`src/rtl/lsu_ctrl.sv`:
```
// Load/store unit controller: accepts one CPU request at a time, performs
// word or byte loads/stores against a 16-bit-wide data memory (byte stores
// use read-modify-write), and returns a response held until accepted.
module lsu_ctrl #(
   parameter int DEPTH = 128
) (
   input  logic        clk,
   input  logic        reset,
   input  logic        req_valid,
   output logic        req_ready,
   input  logic        req_we,
   input  logic        req_byte,
   input  logic [15:0] req_addr,
   input  logic [15:0] req_wdata,
   output logic        resp_valid,
   input  logic        resp_ready,
   output logic [15:0] resp_rdata,
   output logic        resp_err,
   output logic [15:0] mem_addr,
   output logic        mem_we,
   output logic [15:0] mem_wdata,
   input  logic [15:0] mem_rdata
);

   typedef enum logic [1:0] {IDLE, RD, WR, RESP} state_t;

   localparam logic [15:0] DEPTH_W = 16'(DEPTH);

   state_t      state;
   state_t      state_next;

   logic        lat_we;
   logic        lat_byte;
   logic        lat_lo;
   logic [14:0] lat_idx;
   logic [15:0] lat_wdata;
   logic [15:0] rdata_q;
   logic        err_q;

   logic        accept;
   logic        req_err;
   logic [15:0] sel_byte;
   logic [15:0] merged;

   // A request is taken only while idle; it is rejected when the word index
   // is outside the memory or a word access is not halfword aligned.
   assign accept   = req_valid && (state == IDLE);
   assign req_err  = ({1'b0, req_addr[15:1]} >= DEPTH_W) || (!req_byte && req_addr[0]);

   // Little-endian byte select for loads and byte merge for byte stores.
   assign sel_byte = lat_lo ? {8'h00, mem_rdata[15:8]} : {8'h00, mem_rdata[7:0]};
   assign merged   = lat_lo ? {lat_wdata[7:0], mem_rdata[7:0]}
                            : {mem_rdata[15:8], lat_wdata[7:0]};

   // State register; an asserted reset returns to IDLE immediately, which
   // also drops mem_we at once because all outputs decode from the state.
   always_ff @(posedge clk or negedge reset) begin
      if (!reset) begin
         state <= IDLE;
      end else begin
         state <= state_next;
      end
   end

   // Request latch at acceptance, then load-data capture or merged-word
   // capture on the edge that leaves RD.
   always_ff @(posedge clk or negedge reset) begin
      if (!reset) begin
         lat_we    <= 1'b0;
         lat_byte  <= 1'b0;
         lat_lo    <= 1'b0;
         lat_idx   <= '0;
         lat_wdata <= '0;
         rdata_q   <= '0;
         err_q     <= 1'b0;
      end else if (accept) begin
         lat_we    <= req_we;
         lat_byte  <= req_byte;
         lat_lo    <= req_addr[0];
         lat_idx   <= req_addr[15:1];
         lat_wdata <= req_wdata;
         rdata_q   <= '0;
         err_q     <= req_err;
      end else if (state == RD) begin
         if (lat_we) begin
            lat_wdata <= merged;
         end else begin
            rdata_q <= lat_byte ? sel_byte : mem_rdata;
         end
      end
   end

   // Next-state selection and Moore-style output decode.
   always_comb begin
      state_next = state;
      req_ready  = 1'b0;
      resp_valid = 1'b0;
      resp_rdata = '0;
      resp_err   = 1'b0;
      mem_addr   = '0;
      mem_we     = 1'b0;
      mem_wdata  = '0;
      case (state)
         IDLE: begin
            req_ready = 1'b1;
            if (req_valid) begin
               if (req_err) begin
                  state_next = RESP;
               end else if (!req_we || req_byte) begin
                  state_next = RD;
               end else begin
                  state_next = WR;
               end
            end
         end
         RD: begin
            mem_addr   = {1'b0, lat_idx};
            state_next = lat_we ? WR : RESP;
         end
         WR: begin
            mem_addr   = {1'b0, lat_idx};
            mem_we     = 1'b1;
            mem_wdata  = lat_wdata;
            state_next = RESP;
         end
         RESP: begin
            resp_valid = 1'b1;
            resp_rdata = rdata_q;
            resp_err   = err_q;
            if (resp_ready) begin
               state_next = IDLE;
            end
         end
         default: begin
            state_next = IDLE;
         end
      endcase
   end

endmodule

```
`config.mk`:
```
export PLATFORM = asap7
export DESIGN_NAME = lsu_ctrl
export DESIGN_NICKNAME = d
export VERILOG_FILES = /design/src/rtl/lsu_ctrl.sv
export SDC_FILE = /design/constraint.sdc
export NUM_CORES = 1
export LEC_CHECK = 0
export BUFFER_PORTS_ARGS = -buffer_cell BUFx4_ASAP7_75t_R
export CELL_PAD_IN_SITES_DETAIL_PLACEMENT = 1
export CELL_PAD_IN_SITES_GLOBAL_PLACEMENT = 1
export CORE_ASPECT_RATIO = 0.8
export CORE_MARGIN = 1
export CORE_UTILIZATION = 37
export CORNER = TC
export CTS_BUF_LIST = BUFx16f_ASAP7_75t_R
export DETAILED_ROUTE_END_ITERATION = 12
export PLACE_DENSITY_LB_ADDON = 0.1
export SLEW_MARGIN = 20
export SYNTH_ARGS = -nofsm -noshare
export SYNTH_HDL_FRONTEND = slang
export SYNTH_SLANG_ARGS = --single-unit
export TNS_END_PERCENT = 5
```
`constraint.sdc`:
```
# times in ps, capacitances in fF
create_clock -name clk -period 225 [get_ports clk]
set_clock_uncertainty 5 [all_clocks]
set_input_delay 22.5 -clock clk [delete_from_list [all_inputs] [get_ports clk]]
set_output_delay 22.5 -clock clk [all_outputs]
set_load 2 [all_outputs]
```
* Word-level counts from Yosys, hierarchy flattened
Index checks and enable logic that the tools add are counted.
** Word-level totals
- Register bits :: 53
- Output and inout bits :: 52
- Logic and storage cells :: 53
** Operators by class
- Order comparisons :: 1
- Equality and inequality tests :: 6
- Mux-type cells :: 22
- Reduce and logical (&&, ||, !) cells :: 15
** Operators by type and width (count)
- $mux W16 :: 10
- $ge A15 B8 Y1 const B :: 1
- $mux W15 :: 1
- $mux W2 :: 4
- $mux W8 :: 1
- $pmux W2 S4 :: 1
- $reduce_and A2 Y1 :: 3
- $reduce_bool A2 Y1 :: 3
- $mux W1 :: 5
- $eq A2 B2 Y1 const B :: 2
- $ne A2 B2 Y1 const B :: 2
- $reduce_and A3 Y1 :: 1
- $eq A2 B1 Y1 const B :: 1
- $logic_and A1 B1 Y1 :: 2
- $logic_not A1 Y1 :: 2
- $logic_not A2 Y1 :: 1
- $logic_or A1 B1 Y1 :: 2
- $ne A2 B1 Y1 const B :: 1
- $reduce_or A2 Y1 :: 1

* Logic depth before layout (Yosys ltp)
Gate-level depths: netlist (run 1).
- Word-level depth :: 6
- Depth in mapped cells :: 7

* Worst setup path before layout (run 1)
No wires, ideal clock.
- Path type :: register to register
- From :: register state[0]
- To :: register lat_wdata[10]
- Arrival :: 234.6 ps
- Setup slack :: -33.5 ps
- Stages on the path, launching flop included :: 8
- Period minus slack after synthesis :: 258.5 ps
- Path through :: DFFASRHQNx1 -> BUFx6f -> OR2x2 -> BUFx12f -> AO21x2 -> BUFx4f -> AO32x1 -> INVx1
** Between the ends
- Cells in the longest elaborated chain, start to end :: 4
- Elaborated cells between the ends (all ways) :: 7
** Ends and longest elaborated chain
- start, declared :: RTL line 29 : state_t state;
- start signal, assigned :: RTL line 61 : state <= state_next;
- $logic_not A2 Y1 :: RTL line 47 : assign accept = req_valid && (state == IDLE);
- $logic_and A1 B1 Y1 :: RTL line 47
- $reduce_bool A2 Y1 (no source line)
- $reduce_and A2 Y1 (no source line)
- end signal, assigned :: RTL line 81 : lat_wdata <= req_wdata;
- end signal, assigned :: RTL line 86 : lat_wdata <= merged;
- end, declared :: RTL line 36 : logic [15:0] lat_wdata;
Parallel ways exist; a longest one is shown, timed or not.
A chain may end at the register's enable or synchronous reset.

* Worst setup path in the final report (run 1)
- From :: register state[1]
- To :: output port mem_addr[5]
** Between the ends
- Cells in the longest elaborated chain, start to end :: 3
- Elaborated cells between the ends (all ways) :: 4
** Ends and longest elaborated chain
- $eq A2 B1 Y1 or $eq A2 B2 Y1 (tied branches) :: RTL line 103 : case (state)
- $reduce_or A2 Y1 (no source line) (*)
- $mux W15 (*) :: RTL line 103
- end, declared :: RTL line 19 : output logic [15:0] mem_addr,
Mark *: on every way between the ends. The rest lies on a longest branch, timed or not.

==> results of run 1 <==
-- cells by family (layout without fill, tap and decap cells) --
family	count (synthesis)	count (layout)
AO/OA/AOI/OAI	100	100
AND/OR/NAND/NOR	101	101
flip-flops	53	53
buffers and inverters	51	173
other	2	54
XOR/XNOR	1	1
-- metrics by stage --
stage                     TNS (ps)  std cells  power (mW)
after floorplan             -924.0        360       1.282
after global placement      -131.2        539       1.673
after detailed placement    -276.4        539       1.684
after CTS                    -1841        549       1.972
after global routing         -2437        552       2.078
final                        -1845        552       2.001
-- cell usage after synthesis (all sizes together) --
master and number:
NOR2 70, DFFASRHQN 53, AO21 38, INV 28, BUF 23, AO32 14, NAND2 13, OA21 10
OAI22 10, OR2 10, OAI21 9, AO22 8, AOI22 8, AND3 5, AOI21 2, OR4 2
AND2 1, AOI211 1, TIEHI 1, TIELO 1, XNOR2 1
-- worst paths after layout --
path,from,to,slack [ps],depth (start not counted)
worst max-delay path,state[1],mem_addr[5],-39,5
worst min-delay path,req_addr[12],lat_idx[11],5,2
worst max register to register,state[1],lat_wdata[7],-23,7
worst min register to register,err_q,err_q,56,1
max in group asynchronous,reset,rdata_q[5],159,2
min in group asynchronous,reset,lat_idx[5],9,2
-- timing repair --
action,in CTS,in global routing
resized for setup,19,18
endpoints found under the hold margin,1,1
setup buffers,1,1
setup endpoints to repair,78,99
hold buffers,1,1
pin swaps,7,5
cloned,0,1
-- critical path, cell delays in order, from the launching register on --
cell	delay [ps]
DFFASRHQNx1_ASAP7_75t_R	67
BUFx3_ASAP7_75t_R	27
XNOR2x2_ASAP7_75t_R	40
BUFx6f_ASAP7_75t_R	26
NOR2x1_ASAP7_75t_R	14
BUFx4f_ASAP7_75t_R	19
-- layer usage --
layer	part of all wire, %	global-route usage (%)	up-vias	wire [um]
M4	8.6	2.969	83	97
M3	43	14.85	211	484
M1	-	-	1326	-
M5	8.0	4.336	0	90
M6	0	0	0	0
M7	0	0	-	0
M2	40	19.53	1914	456
-- cell type report --
class                   count  area (um2)  share of cell area, %
clock inverters             3      0.1750                 0.2777
clock buffers               5       1.604                  2.546
inverters                  28       1.239                  1.967
repair buffers            137       14.90                  23.65
flip-flops and latches     53       20.09                  31.89
multi-input cells         202       20.59                  32.68
tie cells                  54       2.362                  3.749
well taps                  70       2.041                  3.240
-- sequential cells by signal, summed over array words and instances (netlist names) --
| signal | count |
|---|---|
| err_q | 1 |
| lat_byte | 1 |
| lat_idx | 15 |
| lat_lo | 1 |
| lat_wdata | 16 |
| lat_we | 1 |
| rdata_q | 16 |
| state | 2 |
-- layout by cell type, fill, tap and decap left out, types with 9 or more instances in the layout --
| master | instances |
|---|---|
| TIEHIx1_ASAP7_75t_R | 53 |
| BUFx4f_ASAP7_75t_R | 18 |
| INVx1_ASAP7_75t_R | 27 |
| OAI22x1_ASAP7_75t_R | 10 |
| BUFx4_ASAP7_75t_R | 82 |
| NAND2x1_ASAP7_75t_R | 11 |
| AO32x1_ASAP7_75t_R | 14 |
| OA21x2_ASAP7_75t_R | 10 |
| DFFASRHQNx1_ASAP7_75t_R | 53 |
| BUFx6f_ASAP7_75t_R | 18 |
| AO21x1_ASAP7_75t_R | 37 |
| OR2x2_ASAP7_75t_R | 10 |
| NOR2x1_ASAP7_75t_R | 65 |
| BUFx3_ASAP7_75t_R | 16 |
| OAI21x1_ASAP7_75t_R | 9 |
-- power by group --
| part | total (mW) | switching [mW] | leakage [nW] | internal, mW |
|---|---|---|---|---|
| clock network | 0.262 | 0.105 | 2.71 | 0.157 |
| logic | 1.18 | 0.574 | 38.6 | 0.601 |
| registers | 0.565 | 0.112 | 9.11 | 0.452 |
==> impl_table.tex, run 1 <==
\begin{tabular}{lr}
\hline
Metric & Value \\
\hline
\multicolumn{2}{l}{\textbf{Outcome}} \\
\quad Outcome & finished with violations \\
\quad Violations in the final reports & setup timing \\
\multicolumn{2}{l}{\textbf{Floorplanning}} \\
\quad Number of placement rows & 35 \\
\quad Overall die width & 14.14 um \\
\quad Boundary Pins & 106 \\
\quad Starting density of the core & 38.14\% \\
\quad CORE AREA & 114.3 um2 \\
\quad Die outline area & 165.5 um2 \\
\quad Die height & 11.71 um \\
\multicolumn{2}{l}{\textbf{Drt}} \\
\quad Via/cell ratio & 6.402 \\
\quad Final routed DRC violation total & 0 \\
\quad Average wire per standard cell & 2.045 um \\
\quad Final WL & 1.129 mm \\
\quad First-pass detailed-route iteration total & 4 \\
\quad Initial detailed-routing violation count & 84 \\
\quad Detailed-route via count & 3534 \\
\quad Number of nets with antenna violations after detailed routing & 0 \\
\multicolumn{2}{l}{\textbf{Setup path}} \\
\quad Required arrival time at the worst endpoint & 198 ps \\
\quad Type of the worst setup path & reg2out \\
\quad Crit path max fanout & 8 \\
\quad Arr. time, crit path & 236 ps \\
\quad Type of element launching the critical path & register \\
\quad CP Capture Type & output port \\
\multicolumn{2}{l}{\textbf{Yosys}} \\
\quad Synthesized flop and latch total & 53 \\
\quad Area leader, netlist & DFFASRHQNx1\_ASAP7\_75t\_R \\
\quad Simple-gate share of the synthesized area & 20.33\% \\
\quad Number of distinct library cells after synthesis & 26 \\
\quad Synth top area share & 46.09\% \\
\quad Dominant combinational cell family by area after synthesis & compound AO/OA/AOI/OAI gates \\
\quad Cell count after synthesis & 308 \\
\quad Synthesized-area fraction occupied by ao, oa, aoi and oai cells & 25.52\% \\
\quad Share of synthesized cell area in full adder, half adder and majority cells & 0\% \\
\quad Number of synthesis warnings & 1 \\
\quad Post-synthesis area per instance & 0.1415 um2 \\
\quad Post-synthesis share of cell area spent on xor and xnor gates & 0.3679\% \\
\quad Synthesized cell area & 43.59 um2 \\
\quad Sequential fraction of the synthesis area & 46.09\% \\
\quad Cell types occupying the most area after synthesis & DFFASRHQNx1\_ASAP7\_75t\_R 46\%, NOR2x1\_ASAP7\_75t\_R 14\%, AO21x1\_ASAP7\_75t\_R 7.4\%, AO32x1\_ASAP7\_75t\_R 3.7\%, OAI22x1\_ASAP7\_75t\_R 3.3\% \\
\multicolumn{2}{l}{\textbf{Global routing}} \\
\quad Pin count of the biggest net entering global routing & 54 \\
\quad Total global routing overflow & 0 \\
\quad Number of global-route vias before repair & 3403 \\
\quad Global-route wire length before repair & 1.746 mm \\
\quad Total GRT Usage & 8.396\% \\
\multicolumn{2}{l}{\textbf{Clock tree}} \\
\quad TritonCTS clock tree & built \\
\quad Number of clock sinks & 53 \\
\quad \# H-tree levels & 2 \\
\quad Num CTS Buffers & 5 \\
\quad Buffer cell driving the clock tree root & BUFx16f\_ASAP7\_75t\_R \\
\quad Clk Latency, worst-skew pair & 42 ps \\
\quad Buffers from clock root to sink, at most & 2 \\
\quad Clock-pin transition on the worst setup and hold timing paths & 14 ps \\
\multicolumn{2}{l}{\textbf{Cells and area}} \\
\quad Post-route cell area & 63.00 um2 \\
\quad Area Overhead vs Synth & 44.52\% \\
\quad Fill cells & 819 \\
\quad Fraction of the core area covered by cells at the end of the flow & 55.11\% \\
\quad Share of final-layout standard cells stronger than drive strength 1 & 36.93\% \\
\quad Antenna diode instance count & 0 \\
\quad Final layout net count & 535 \\
\multicolumn{2}{l}{\textbf{Flow run}} \\
\quad Max Cap Viol & 0 \\
\multicolumn{2}{l}{\textbf{STA}} \\
\quad Worst Tran Pin Value & 152.3 ps \\
\quad F\_max & 3795 MHz \\
\quad Final period util & 117.1\% \\
\quad Final Max Slew Viols & 0 \\
\quad Final Hold Vio Count & 0 \\
\quad Slew Limit Headroom & 52.40\% \\
\quad Hold slack & 4.979 ps \\
\quad Setup repair after global routing missed its margin & yes \\
\quad Final WS setup & -38.52 ps \\
\quad Minimum clock period after layout & 263.5 ps \\
\quad Finish-stage setup viols & 85 \\
\multicolumn{2}{l}{\textbf{Worst hold path}} \\
\quad Type of the tightest min-delay check & in2reg \\
\multicolumn{2}{l}{\textbf{Placed design}} \\
\quad Post-detailed-placement cell area & 59.88 um2 \\
\quad DP HPWL & 880.9 um \\
\quad RD Place Congestion & 0.5692 \\
\quad Pre-CTS setup slack & -21.34 ps \\
\quad Count of port buffers added during placement & 104 \\
\multicolumn{2}{l}{\textbf{Power and ir drop}} \\
\quad Power per unit of standard cell area & 31770 nW/um2 \\
\quad Worst supply voltage drop on vdd & 0.006538 V \\
\quad Leakage power total & 50.40 nW \\
\hline
\end{tabular}
Note: power is estimated with default switching activity, not from simulation.
==> run 2, diff against run 1 <==
Settings changed: CELL_PAD_IN_SITES_DETAIL_PLACEMENT 1 to unset, CELL_PAD_IN_SITES_GLOBAL_PLACEMENT 1 to unset, CORE_UTILIZATION 37 to 48, PLACE_DENSITY set to 0.79, PLACE_DENSITY_LB_ADDON 0.1 to unset.
==> run 2 against run 1 <==
The run ends with hold timing, setup timing unresolved. Cell count shrank 1.1%. Clock power is essentially flat. Critical path depth is the same. Count of clock-buffer cells in the layout is the same. Power grew 0.12%. Global-route usage grew 0.94 points. Combinational power is essentially flat. Largest cell class unchanged. Largest power group unchanged.
==> impl_table.tex, run 2 (same netlist as run 1, synthesis figures left out) <==
\begin{tabular}{lr}
\hline
Metric & Value \\
\hline
\multicolumn{2}{l}{\textbf{Clock tree}} \\
\quad Buffers from clock root to sink, at most & 2 \\
\quad Buffer cell driving the clock tree root & BUFx16f\_ASAP7\_75t\_R \\
\quad Number of clock sinks & 53 \\
\quad Clk Latency, worst-skew pair & 41 ps \\
\quad Clock-pin transition on the worst setup and hold timing paths & 13 ps \\
\quad \# H-tree levels & 2 \\
\quad TritonCTS clock tree & built \\
\quad Num CTS Buffers & 5 \\
\multicolumn{2}{l}{\textbf{Cells and area}} \\
\quad Share of final-layout standard cells stronger than drive strength 1 & 36.57\% \\
\quad Post-route cell area & 62.97 um2 \\
\quad Antenna diode instance count & 0 \\
\quad Area Overhead vs Synth & 44.45\% \\
\quad Most common cell after layout, fill and taps aside & BUFx4\_ASAP7\_75t\_R \\
\quad Most used cells in the layout excluding fill and tap cells & 85 x BUFx4\_ASAP7\_75t\_R, 68 x NOR2x1\_ASAP7\_75t\_R, 53 x DFFASRHQNx1\_ASAP7\_75t\_R, 53 x TIEHIx1\_ASAP7\_75t\_R, 37 x AO21x1\_ASAP7\_75t\_R \\
\quad Regs by FF count & lat\_wdata: 16 flops, rdata\_q: 16 flops, lat\_idx: 15 flops \\
\quad Final layout net count & 537 \\
\multicolumn{2}{l}{\textbf{STA}} \\
\quad Final Max Slew Viols & 0 \\
\quad Final WS setup & -46.77 ps \\
\quad Final Hold Vio Count & 5 \\
\quad Final sum of negative setup slack & -2598 ps \\
\quad Hold slack & -6.294 ps \\
\quad F\_max & 3680 MHz \\
\quad Worst Tran Pin Value & 146.1 ps \\
\quad Slew Limit Headroom & 54.35\% \\
\quad Final period util & 120.8\% \\
\quad Finish-stage setup viols & 86 \\
\quad Minimum clock period after layout & 271.8 ps \\
\quad Setup repair after global routing missed its margin & yes \\
\multicolumn{2}{l}{\textbf{Global routing}} \\
\quad Pin count of the biggest net entering global routing & 54 \\
\quad Global-route wire length before repair & 1.630 mm \\
\quad Total global routing overflow & 0 \\
\quad Total GRT Usage & 9.340\% \\
\quad Number of global-route vias before repair & 3416 \\
\multicolumn{2}{l}{\textbf{Power and ir drop}} \\
\quad Power per unit of standard cell area & 31820 nW/um2 \\
\quad Sw Ratio & 39.00\% \\
\quad Leakage power total & 50.74 nW \\
\quad Part of the power in registers & 28.2\% \\
\quad Cell Int Power & 1.222 mW \\
\quad Combinational share of power & 58.6\% \\
\quad Clock power share & 13.2\% \\
\quad Net switching power & 0.7814 mW \\
\quad Worst supply voltage drop on vdd & 0.01586 V \\
\multicolumn{2}{l}{\textbf{Floorplanning}} \\
\quad Die outline area & 133.2 um2 \\
\quad Number of placement rows & 31 \\
\quad Die height & 10.52 um \\
\quad Starting density of the core & 49.21\% \\
\quad Overall die width & 12.65 um \\
\quad CORE AREA & 88.59 um2 \\
\quad Boundary Pins & 106 \\
\multicolumn{2}{l}{\textbf{Outcome}} \\
\quad Outcome & finished with violations \\
\quad Violations in the final reports & hold timing, setup timing \\
\multicolumn{2}{l}{\textbf{Placed design}} \\
\quad DP HPWL & 790.7 um \\
\quad RD Place Congestion & 0.5699 \\
\quad Count of port buffers added during placement & 104 \\
\quad Post-detailed-placement cell area & 59.56 um2 \\
\multicolumn{2}{l}{\textbf{Setup path}} \\
\quad Number of cells traversed by the worst register-to-register path & 7 \\
\quad Bufs and invs on worst path & 3 \\
\quad Master of the slowest instance on the critical path & DFFASRHQNx1\_ASAP7\_75t\_R \\
\quad Worst-case register-to-register setup slack & -33 ps \\
\quad Type of the worst setup path & reg2out \\
\quad Crit path max fanout & 6 \\
\quad Crit path largest cell delay & 73 ps \\
\quad Delay-heaviest family, CP & buffers and inverters \\
\quad CP Capture Type & output port \\
\quad Worst flop-to-flop path startpoint & state[0] \\
\quad Required arrival time at the worst endpoint & 198 ps \\
\quad Cell-by-cell trace of the critical path & BUFx3, XNOR2x2, BUFx6f, NOR2x1, BUFx4f \\
\quad Endpoint of the worst-slack reg-to-reg timing path & lat\_wdata[7] \\
\quad Type of element launching the critical path & register \\
\quad Arr. time, crit path & 244 ps \\
\multicolumn{2}{l}{\textbf{Drt}} \\
\quad Average wire per standard cell & 1.879 um \\
\quad Number of nets with antenna violations after detailed routing & 0 \\
\quad Via/cell ratio & 6.586 \\
\quad Post-route M2 wirelength & 374 um \\
\quad Initial detailed-routing violation count & 97 \\
\quad Final WL & 1.026 mm \\
\quad Final routed DRC violation total & 0 \\
\quad DR WL M3 & 454 um \\
\quad First-pass detailed-route iteration total & 4 \\
\quad Routed wl M4 & 126 um \\
\quad Detailed-route via count & 3596 \\
\multicolumn{2}{l}{\textbf{Flow run}} \\
\quad Max Cap Viol & 0 \\
\multicolumn{2}{l}{\textbf{Worst hold path}} \\
\quad Type of the tightest min-delay check & in2async \\
\hline
\end{tabular}
run 2: worst max path at each step:
stage	from	endpoint	depth (start not counted)
after floorplan	state[0]	lat_wdata[10]	7
after global placement	state[0]	lat_wdata[7]	5
after detailed placement	state[0]	lat_wdata[7]	5
after CTS	state[0]	mem_addr[3]	5
after global routing	state[0]	mem_addr[3]	5
final	state[0]	mem_addr[3]	5
run 2: through the flow:
stage          power (mW)  instances  setup WS [ps]  hold WS, ps  util, %
3_5_place_dp        1.653        532         -29.25        39.24    67.23
6_report            2.004        546         -46.77       -6.294    71.08
5_1_grt             2.071        546         -52.45        1.365    71.08
4_1_cts             1.997        545         -47.22        1.176    70.85
3_3_place_gp        1.644        532         -24.92        39.63    67.23
2_1_floorplan       1.282        360         -29.07       -3.663        -
run 2: cell type report:
cell class	instances	area, um2
Clock buffer	5	1.604
Clock inverter	3	0.2041
Fill cell	455	25.62
Inverter	28	1.268
Multi-Input combinational cell	202	20.44
Sequential cell	53	20.09
Tap cell	62	1.808
Tie cell	54	2.362
Timing Repair Buffer	139	15.19
run 2: power groups by stage:
stage,clock network [mW],registers [mW],logic (mW)
2_1_floorplan,0,0.550,0.732
3_3_place_gp,0,0.567,1.08
3_5_place_dp,0,0.568,1.08
4_1_cts,0.266,0.565,1.17
5_1_grt,0.272,0.574,1.22
6_report,0.264,0.566,1.17
run 2: metal layers:
metal | vias to the layer above | track usage, % | part of all wire [%]
M1 | 1330 | - | -
M5 | 2 | 3.883 | 6.8
M4 | 86 | 3.231 | 12
M6 | 2 | 0 | 0
M2 | 1868 | 21.73 | 36
M3 | 308 | 17.27 | 44
M7 | - | 0 | 0
run 2: timing repair:
item	in CTS	in global routing
resized for setup	34	3
hold endpoints to repair	1	0
setup buffers	3	0
hold buffers	1	0
gates cloned	1	1
endpoints found under the setup margin	83	92
pin swaps	12	5
==> run 3, diff against run 2 <==
Settings changed: GPL_TIMING_DRIVEN set to 0.
==> run 3 against run 2 <==
The run ends with setup timing unresolved. Die area stayed put. Core utilization is 1.2 points higher. Critical path type unchanged. Largest cell class unchanged. Clock power is 2% lower. Critical endpoint is now mem_addr[7].
==> impl_table.tex, run 3 (same netlist as run 1, synthesis figures left out) <==
\begin{tabular}{lr}
\hline
Metric & Value \\
\hline
\multicolumn{2}{l}{\textbf{Drt}} \\
\quad Detailed-route via count & 3609 \\
\quad Average wire per standard cell & 1.940 um \\
\quad Number of nets with antenna violations after detailed routing & 0 \\
\quad First-pass detailed-route iteration total & 6 \\
\quad Via/cell ratio & 6.574 \\
\quad Initial detailed-routing violation count & 97 \\
\quad Final WL & 1.065 mm \\
\quad Final routed DRC violation total & 0 \\
\multicolumn{2}{l}{\textbf{Floorplanning}} \\
\quad Die outline area & 133.2 um2 \\
\quad Number of placement rows & 31 \\
\quad Die height & 10.52 um \\
\quad Boundary Pins & 106 \\
\quad Starting density of the core & 49.21\% \\
\quad Overall die width & 12.65 um \\
\quad CORE AREA & 88.59 um2 \\
\multicolumn{2}{l}{\textbf{Power and ir drop}} \\
\quad Leakage power total & 53.35 nW \\
\quad Worst supply voltage drop on vdd & 0.01402 V \\
\quad Power per unit of standard cell area & 31950 nW/um2 \\
\multicolumn{2}{l}{\textbf{Setup path}} \\
\quad Master of the slowest instance on the critical path & DFFASRHQNx1\_ASAP7\_75t\_R \\
\quad Crit path max fanout & 5 \\
\quad Arr. time, crit path & 239 ps \\
\quad Type of the worst setup path & reg2out \\
\quad Number of cells traversed by the worst register-to-register path & 7 \\
\quad Crit path largest cell delay & 71 ps \\
\quad Endpoint of the worst-slack reg-to-reg timing path & lat\_wdata[11] \\
\quad CP Capture Type & output port \\
\quad Worst-case register-to-register setup slack & -38 ps \\
\quad Required arrival time at the worst endpoint & 198 ps \\
\quad Worst flop-to-flop path startpoint & state[0] \\
\quad Most Frequent Cell on Critical Path & BUFx6f\_ASAP7\_75t\_R \\
\quad Cell-by-cell trace of the critical path & BUFx6f, XNOR2x2, BUFx6f, NOR2x1, BUFx4f \\
\quad Type of element launching the critical path & register \\
\multicolumn{2}{l}{\textbf{Flow run}} \\
\quad Max Cap Viol & 0 \\
\multicolumn{2}{l}{\textbf{STA}} \\
\quad Setup repair after global routing missed its margin & yes \\
\quad Final Hold Vio Count & 0 \\
\quad Worst Tran Pin Value & 135.7 ps \\
\quad Minimum clock period after layout & 267.0 ps \\
\quad Slew Limit Headroom & 57.59\% \\
\quad Final period util & 118.6\% \\
\quad Finish-stage setup viols & 95 \\
\quad Final Max Slew Viols & 0 \\
\quad Final WS setup & -41.95 ps \\
\quad F\_max & 3746 MHz \\
\multicolumn{2}{l}{\textbf{Clock tree}} \\
\quad Num CTS Buffers & 5 \\
\quad \# H-tree levels & 2 \\
\quad TritonCTS clock tree & built \\
\quad Number of clock sinks & 53 \\
\quad Buffers from clock root to sink, at most & 2 \\
\quad Clk Latency, worst-skew pair & 41 ps \\
\quad Buffer cell driving the clock tree root & BUFx16f\_ASAP7\_75t\_R \\
\quad Clock-pin transition on the worst setup and hold timing paths & 12 ps \\
\multicolumn{2}{l}{\textbf{Cells and area}} \\
\quad Most common cell after layout, fill and taps aside & BUFx4\_ASAP7\_75t\_R \\
\quad Regs by FF count & lat\_wdata: 16 flops, rdata\_q: 16 flops, lat\_idx: 15 flops \\
\quad Area Overhead vs Synth & 46.96\% \\
\quad Fill cells & 440 \\
\quad Most used cells in the layout excluding fill and tap cells & 74 x BUFx4\_ASAP7\_75t\_R, 67 x NOR2x1\_ASAP7\_75t\_R, 53 x DFFASRHQNx1\_ASAP7\_75t\_R, 53 x TIEHIx1\_ASAP7\_75t\_R, 37 x AO21x1\_ASAP7\_75t\_R \\
\quad Final std cells w/o fill & 549 \\
\quad Total area of sequential cells & 20.09 um2 \\
\quad Antenna diode instance count & 0 \\
\quad Share of final-layout standard cells stronger than drive strength 1 & 37.17\% \\
\quad Area of the multi-input gates & 20.62 um2 \\
\quad Final layout net count & 540 \\
\multicolumn{2}{l}{\textbf{Global routing}} \\
\quad Global-route wire length before repair & 1.688 mm \\
\quad Pin count of the biggest net entering global routing & 54 \\
\quad Total global routing overflow & 0 \\
\quad Total GRT Usage & 9.833\% \\
\quad Number of global-route vias before repair & 3445 \\
\multicolumn{2}{l}{\textbf{Worst hold path}} \\
\quad Type of the tightest min-delay check & in2reg \\
\quad Min-Delay Path Depth & 2 \\
\quad End point of the worst hold path & lat\_idx[1] \\
\quad Start point of the worst min-delay path & req\_addr[2] \\
\multicolumn{2}{l}{\textbf{Placed design}} \\
\quad Instance count after placement with tap cells included & 526 \\
\quad DP HPWL & 815.5 um \\
\quad RD Place Congestion & 0.6013 \\
\quad Count of port buffers added during placement & 104 \\
\quad Pre-CTS setup slack & -62.39 ps \\
\multicolumn{2}{l}{\textbf{Outcome}} \\
\quad Violations in the final reports & setup timing \\
\quad Outcome & finished with violations \\
\hline
\end{tabular}
-- run 3: cell count changes in the layout (fill, tap and decap cells not counted), moves of 5 or more --
cell	previous run	this run
BUFx6f_ASAP7_75t_R	16	21
BUFx2_ASAP7_75t_R	1	7
BUFx3_ASAP7_75t_R	17	8
BUFx4_ASAP7_75t_R	85	74
BUFx4f_ASAP7_75t_R	18	28
-- run 3: final cells by class --
| class | count | area share [%] |
|---|---|---|
| inverters | 28 | 1.980 |
| multi-input cells | 202 | 32.18 |
| well taps | 62 | 2.822 |
| clock inverters | 3 | 0.2731 |
| repair buffers | 119 | 19.98 |
| clock buffers | 5 | 2.503 |
| tie cells | 54 | 3.687 |
| plain buffers | 23 | 5.212 |
| flip-flops and latches | 53 | 31.36 |
-- run 3: worst max-delay path by stage --
stage / start / endpoint / slack [ps] / cells after the start
after floorplan: state[0] / lat_wdata[10] / -29 / 7
after global placement: state[1] / mem_addr[7] / -61 / 5
after detailed placement: state[1] / mem_addr[7] / -62 / 5
after CTS: state[1] / mem_addr[7] / -41 / 5
after global routing: state[1] / mem_addr[8] / -49 / 5
final: state[1] / mem_addr[7] / -42 / 5
-- run 3: repair_timing --
item | CTS | global route
hold endpoints to repair | 1 | 6
hold buffers | 1 | 1
setup buffers | 11 | 0
pin swaps | 14 | 7
setup endpoints to repair | 101 | 97
gates cloned | 2 | 0
gates resized for setup | 62 | 23
-- run 3: worst max-delay path: cells and delay by family (launching register included) --
family | cells | cell delay (ps)
buffers and inverters | 3 | 70
flip-flops | 1 | 71
XOR/XNOR | 1 | 43
AND/OR/NAND/NOR | 1 | 13
-- run 3: power by group --
part | internal, mW | switching (mW)
clock | 0.157 | 0.102
sequential | 0.452 | 0.109
combinational | 0.643 | 0.584
total | 1.25 | 0.794
-- run 3: routing by layer --
layer  routed length, um  GRT usage [%]  part of all wire [%]
M4                   127          2.727                    12
M6                     0              0                     0
M2                   379          23.15                    36
M5                    73          4.103                   6.9
M7                     0              0                     0
M3                   483          18.47                    45
-- run 3: metrics by stage --
| stage | TNS (ps) | cell area (um2) | utilization (%) | hold WS (ps) | power, mW |
|---|---|---|---|---|---|
| after floorplan | -924.0 | 46.10 | - | -3.663 | 1.282 |
| after global placement | -2458 | 58.52 | 66.06 | 38.65 | 1.595 |
| after detailed placement | -2547 | 58.52 | 66.06 | 38.93 | 1.604 |
| after CTS | -2276 | 63.13 | 71.26 | 0.3647 | 2.014 |
| after global routing | -2884 | 64.06 | 72.32 | 4.269 | 2.116 |
| final | -2235 | 64.06 | 72.32 | 5.040 | 2.047 |
